`config.mk`:
```
export PLATFORM = ihp-sg13g2
export DESIGN_NAME = dmem_store_responder
export DESIGN_NICKNAME = d
export VERILOG_FILES = /design/src/rtl/dmem_pkg.sv /design/src/rtl/store_buffer_fifo.sv /design/src/rtl/dmem_store_responder.sv
export SDC_FILE = /design/constraint.sdc
export NUM_CORES = 2
export LEC_CHECK = 0
export BUFFER_PORTS_ARGS = -buffer_cell sg13g2_buf_4
export CAP_MARGIN = 5
export CORE_MARGIN = 25
export CORE_UTILIZATION = 40
export CTS_BUF_LIST = sg13g2_buf_8
export DETAILED_ROUTE_END_ITERATION = 10
export PLACE_DENSITY = 0.62
export SETUP_SLACK_MARGIN = 0.2
export SLEW_MARGIN = 40
export SYNTH_ARGS = -nofsm -noshare
export SYNTH_HDL_FRONTEND = slang
export SYNTH_HIERARCHICAL = 1
export SYNTH_SLANG_ARGS = --single-unit
```
`constraint.sdc`:
```
create_clock -name clk -period 4.2 [get_ports clk]
set_input_delay 0.63 -clock clk [delete_from_list [all_inputs] [get_ports clk]]
set_output_delay 0.63 -clock clk [all_outputs]
set_load 0.05 [all_outputs]
```
`src/rtl/dmem_pkg.sv`:
```
// Shared types and helpers for the data-memory store responder and its store buffer.
package dmem_pkg;

    localparam int         WIDX_W  = 30;
    localparam logic [3:0] BE_FULL = 4'hF;

    typedef struct packed {
        logic [WIDX_W-1:0] word_idx;
        logic [31:0]       wdata;
        logic [3:0]        be;
    } sb_entry_t;

    function automatic logic [31:0] apply_be(input logic [31:0] old_w,
                                             input logic [31:0] new_w,
                                             input logic [3:0]  be);
        logic [31:0] res;
        for (int b = 0; b < 4; b++) begin
            res[b*8 +: 8] = be[b] ? new_w[b*8 +: 8] : old_w[b*8 +: 8];
        end
        return res;
    endfunction

endpackage

```
`src/rtl/store_buffer_fifo.sv`:
```
// Circular FIFO of posted stores with an associative lookup that reports the
// newest entry holding a given word index.
module store_buffer_fifo
    import dmem_pkg::*;
#(
    parameter  int SB_DEPTH = 4,
    localparam int PTR_W    = $clog2(SB_DEPTH),
    localparam int CNT_W    = PTR_W + 1
) (
    input  logic              clk,
    input  logic              reset,
    input  logic              push_i,
    input  sb_entry_t         push_entry_i,
    input  logic              pop_i,
    input  logic [WIDX_W-1:0] lookup_idx_i,
    output sb_entry_t         head_o,
    output logic [CNT_W-1:0]  count_o,
    output logic              empty_o,
    output logic              match_o,
    output sb_entry_t         youngest_o
);

    sb_entry_t        ent_q [SB_DEPTH];
    logic [PTR_W-1:0] head_q, tail_q;
    logic [CNT_W-1:0] count_q, count_d;
    logic             empty_q;
    logic [PTR_W-1:0] slot;

    assign count_d = count_q + CNT_W'(push_i) - CNT_W'(pop_i);

    always_ff @(posedge clk) begin
        if (!reset) begin
            head_q  <= '0;
            tail_q  <= '0;
            count_q <= '0;
            empty_q <= 1'b1;
        end else begin
            if (push_i) tail_q <= tail_q + PTR_W'(1);
            if (pop_i)  head_q <= head_q + PTR_W'(1);
            count_q <= count_d;
            empty_q <= (count_d == '0);
        end
    end

    always_ff @(posedge clk) begin
        if (push_i) ent_q[tail_q] <= push_entry_i;
    end

    // Walk oldest to newest so the last hit is the youngest matching store.
    always_comb begin
        match_o    = 1'b0;
        youngest_o = '0;
        slot       = '0;
        for (int i = 0; i < SB_DEPTH; i++) begin
            slot = head_q + PTR_W'(i);
            if (CNT_W'(i) < count_q && ent_q[slot].word_idx == lookup_idx_i) begin
                match_o    = 1'b1;
                youngest_o = ent_q[slot];
            end
        end
    end

    assign head_o  = ent_q[head_q];
    assign count_o = count_q;
    assign empty_o = empty_q;

endmodule

```
`src/rtl/dmem_store_responder.sv`:
```
// Memory-side load/store responder: posted store buffer with forwarding in front
// of a single-port word RAM that absorbs buffered stores in otherwise idle cycles.
module dmem_store_responder
    import dmem_pkg::*;
#(
    parameter int DEPTH_WORDS = 64,
    parameter int SB_DEPTH    = 4
) (
    input  logic        clk,
    input  logic        reset,
    input  logic        req_valid,
    input  logic        req_write,
    input  logic [31:0] req_addr,
    input  logic [31:0] req_wdata,
    input  logic [3:0]  req_be,
    output logic        req_ready,
    output logic        rsp_valid,
    output logic [31:0] rsp_rdata,
    output logic        rsp_err,
    output logic        sb_empty
);

    localparam int IDX_W = $clog2(DEPTH_WORDS);
    localparam int CNT_W = $clog2(SB_DEPTH) + 1;

    logic [WIDX_W-1:0] word_idx;
    logic              in_range, full, hazard, accept, push, pop, match;
    sb_entry_t         head, youngest, push_entry;
    logic [CNT_W-1:0]  count;
    logic [IDX_W-1:0]  head_idx;
    logic [31:0]       load_data;
    logic [31:0]       ram_q [DEPTH_WORDS];
    logic              rsp_valid_q, rsp_err_q;
    logic [31:0]       rsp_rdata_q;
    logic              unused_bits;

    assign word_idx   = req_addr[31:2];
    assign in_range   = word_idx < WIDX_W'(DEPTH_WORDS);
    assign full       = (count == CNT_W'(SB_DEPTH));
    assign hazard     = match && (youngest.be != BE_FULL);
    assign push_entry = '{word_idx: word_idx, wdata: req_wdata, be: req_be};
    assign head_idx   = head.word_idx[IDX_W-1:0];
    assign unused_bits = ^{req_addr[1:0], head.word_idx[WIDX_W-1:IDX_W]};

    always_comb begin
        req_ready = 1'b0;
        if (reset) req_ready = req_write ? !full : !hazard;
    end

    assign accept = req_valid && req_ready;
    assign push   = accept && req_write && in_range;
    // Draining only in cycles the processor leaves unused keeps the RAM single-ported.
    assign pop    = reset && !accept && (count != '0);

    store_buffer_fifo #(.SB_DEPTH(SB_DEPTH)) u_sb (
        .clk          (clk),
        .reset        (reset),
        .push_i       (push),
        .push_entry_i (push_entry),
        .pop_i        (pop),
        .lookup_idx_i (word_idx),
        .head_o       (head),
        .count_o      (count),
        .empty_o      (sb_empty),
        .match_o      (match),
        .youngest_o   (youngest)
    );

    always_comb begin
        load_data = '0;
        if (in_range) load_data = match ? youngest.wdata : ram_q[word_idx[IDX_W-1:0]];
    end

    always_ff @(posedge clk) begin
        if (pop) ram_q[head_idx] <= apply_be(ram_q[head_idx], head.wdata, head.be);
    end

    always_ff @(posedge clk) begin
        if (!reset) begin
            rsp_valid_q <= 1'b0;
            rsp_err_q   <= 1'b0;
            rsp_rdata_q <= '0;
        end else begin
            rsp_valid_q <= accept && !req_write;
            rsp_err_q   <= accept && !in_range;
            if (accept && !req_write) rsp_rdata_q <= load_data;
        end
    end

    assign rsp_valid = rsp_valid_q;
    assign rsp_err   = rsp_err_q;
    assign rsp_rdata = rsp_rdata_q;

endmodule

```
==> summary.json <==
{
  "hpwlAfterDp": {"value": 390, "unit": "mm"},
  "p_total": {"value": 46500, "unit": "µW"},
  "power_per_cell_area": {"value": 191, "unit": "nW/µm²"},
  "clock_skew": {"value": 0.0202, "unit": "ns"},
  "max_freq": {"value": 244, "unit": "MHz"},
  "cts.reportedPaths.clkPinSlew": {"value": 0.04, "unit": "ns"},
  "p_sw_share": {"value": 15.6, "unit": "%"},
  "detailedRoute.firstIterationViolations": {"value": 4396},
  "initial_core_util": {"value": 40.3, "unit": "%"},
  "core": {"value": 552000, "unit": "µm²"},
  "drive_gt1_share": {"value": 9.31, "unit": "%"},
  "die_w": {"value": 796, "unit": "µm"},
  "synth-warning-count": {"value": 4},
  "remaining_drc_errors": {"value": 0},
  "clock_tree.htree_level_count": {"value": 6},
  "postRouteAntennaNets": {"value": 0},
  "worstSetupEndpointType": {"value": "register"},
  "cts-buffers-inserted": {"value": 369},
  "placement.cell_area": {"value": 232000, "unit": "µm²"},
  "pre_cts_slack": {"value": 0.0207, "unit": "ns"},
  "cp_data_arrival_time": {"value": 4.49, "unit": "ns"},
  "cts_hold_buffers": {"value": 0},
  "power.switching": {"value": 7260, "unit": "µW"},
  "fanout_violations": {"value": 1},
  "viasPerCell": {"value": 6.57},
  "routedWlPerCell": {"value": 45.6, "unit": "µm"},
  "grt_start_max_net_pins": {"value": 9},
  "violations_in_the_final_reports": {"value": "max-fanout violations"},
  "n_tap_cell": {"value": 0},
  "port_buffers": {"value": 105},
  "routed_wirelength": {"value": 511, "unit": "mm"},
  "setup.worst_path.start_class": {"value": "register"},
  "place_inst": {"value": 10700},
  "first_pass_grt_wire_length": {"value": 713, "unit": "mm"},
  "finalHoldViolations": {"value": 0},
  "max_slew.worst_pin.slew": {"value": 1.06, "unit": "ns"},
  "worst_path_most_repeated_cell": {"value": "buf_1"},
  "headroom_to_the_max_slew_limit": {"value": 57.8, "unit": "%"},
  "power.ir.vdd_worst": {"value": 6.80, "unit": "mV"},
  "die_y": {"value": 796, "unit": "µm"},
  "grt_util_all_layers": {"value": 10.0, "unit": "%"},
  "first_global_vias": {"value": 78500},
  "gr-total-overflow": {"value": 0},
  "insertion_delay": {"value": 0.53, "unit": "ns"},
  "clock_sink_count": {"value": 2356},
  "placementRows": {"value": 196},
  "syn_area_per_cell": {"value": 26.2, "unit": "µm²"},
  "num_vias": {"value": 73600},
  "ports": {"value": 108},
  "leakage": {"value": 20.8, "unit": "µW"},
  "crit_path_max_fanout": {"value": 8},
  "timing.hold.worst.class": {"value": "primary input to register"},
  "setup_slack": {"value": 0.105, "unit": "ns"},
  "area_growth_syn_to_layout": {"value": 9.34, "unit": "%"},
  "run_status": {"value": "finished, violations left"},
  "min_period_over_period": {"value": 97.5, "unit": "%"},
  "maxCapViolCount": {"value": 0},
  "clk_path_buf_depth": {"value": 4},
  "critical_path.max_stage_delay": {"value": 0.28, "unit": "ns"},
  "critical_path_class": {"value": "register to register"},
  "power.share.combinational": {"value": 6.8, "unit": "%"},
  "setup_viol": {"value": 0},
  "firstDrtPassIters": {"value": 5},
  "final_std_cell_area_no_fill": {"value": 243000, "unit": "µm²"},
  "cpMaxStageDelayCell": {"value": "nor4_2"},
  "power_frac_clock": {"value": 27.8, "unit": "%"},
  "tritoncts_clock_tree": {"value": "done"},
  "clock-root-buffer": {"value": "buf_8"},
  "required": {"value": 4.60, "unit": "ns"},
  "initial_antenna_violation_count": {"value": 11},
  "place_congestion": {"value": 0.513},
  "finalNetCount": {"value": 11200},
  "design.die.area": {"value": 633000, "unit": "µm²"},
  "sequentialPowerShare": {"value": 65.4, "unit": "%"},
  "grt_setup_unrepaired": {"value": "true"},
  "maxSlewViolCount": {"value": 0},
  "post_synthesis_cell_area": {"value": 222000, "unit": "µm²"},
  "hold_slack": {"value": 0.302, "unit": "ns"},
  "instances_no_fill": {"value": 11200},
  "post_synth_inst_count": {"value": 8490},
  "internal-power": {"value": 39200, "unit": "µW"},
  "layout_min_cycle_time": {"value": 4.09, "unit": "ns"}
}
-- state kept, by name (all words and copies together), names as in the netlist, named ones only --
name	flops
ram_q	2048
u_sb/ent_q	264
rsp_rdata	32
u_sb/count_o	3
u_sb/head_q	2
u_sb/tail_q	2
rsp_err	1
rsp_valid	1
u_sb/empty_o	1
-- repair_timing --
item	in CTS	in global routing
endpoints found under the setup margin	1097	1995
pin swaps	7	15
gates resized for setup	6	32
gates cloned	0	0
setup buffers	47	35
-- metal layers --
metal	routed length (µm)	global-route usage (%)	vias up
Metal1	-	-	36500
Metal2	255000	23.0	35500
Metal3	238000	17.1	1498
Metal4	16500	0.457	75
Metal5	830	0.0280	-
-- power groups by stage --
stage	clock network [µW]	registers (µW)	logic (µW)
2_1_floorplan	0	30700	2720
5_1_grt	13700	30400	3320
6_report	12900	30400	3180
3_5_place_dp	0	30700	3100
3_3_place_gp	0	30700	3090
4_1_cts	12900	30400	3100
-- final cells by class --
| cell class | instances | area (µm²) |
|---|---|---|
| tie cells | 2356 | 17100 |
| multi-input cells | 4834 | 89900 |
| clock inverters | 6 | 41.7 |
| inverters | 53 | 298 |
| clock buffers | 393 | 9270 |
| diodes | 5 | 27.2 |
| repair buffers | 1201 | 11200 |
| fillers | 30800 | 309000 |
| flip-flops and latches | 2356 | 115000 |
-- worst max-delay path: cells and delay by family, from the launching register on --
kind	cells	cell delay [ns]
buffers and inverters	21	1.76
AND/OR/NAND/NOR	6	1.12
AO/OA/AOI/OAI	3	0.45
multiplexers	2	0.35
flip-flops	1	0.21
XOR/XNOR	1	0.08
-- cells in the final DEF (no fill, tap or decap), types with 8 or more instances in the layout --
cell         n
nor2_1     102
nor2b_1     33
buf_8      450
nand3b_1    15
inv_1       53
tiehi     2356
and2_1      87
a221oi_1    48
and3_1       8
a21oi_1     68
nor2_2      52
mux4_1     745
buf_4      172
a21o_1      27
or2_1       16
nand2b_1    82
nor4_1      19
xor2_1      24
o21ai_1    137
nand3_1    142
nor3_1      18
nand2_1    191
xnor2_1     85
nand4_1     73
mux2_1    2516
nand2_2    202
buf_1      839
dfrbpq_1  2352
a22oi_1    110
buf_2      132
nor4_2      13
-- through the flow --
stage	TNS (ns)	utilization [%]
CTS	0	44.0
detailed placement	0	42.1
global route	-0.0210	44.1
finish	0	44.1
global placement	0	42.1
floorplan	0	-
-- path summary, 6_finish.rpt --
| kind | from | endpoint | slack (ns) | cells after the start |
|---|---|---|---|---|
| worst max register to register | u_sb/head_q[0]$_SDFFE_PN0P_ | rsp_rdata[31]$_SDFFE_PN0P_ | 0.11 | 33 |
| worst max-delay path | u_sb/head_q[0]$_SDFFE_PN0P_ | rsp_rdata[31]$_SDFFE_PN0P_ | 0.11 | 33 |
| worst min register to register | ram_q[31][2]$_DFFE_PP_ | ram_q[31][2]$_DFFE_PP_ | 0.32 | 1 |
| worst min-delay path | req_wdata[7] | u_sb/ent_q[2][11]$_DFFE_PP_ | 0.30 | 2 |
Power figures use the tool's default switching activity.
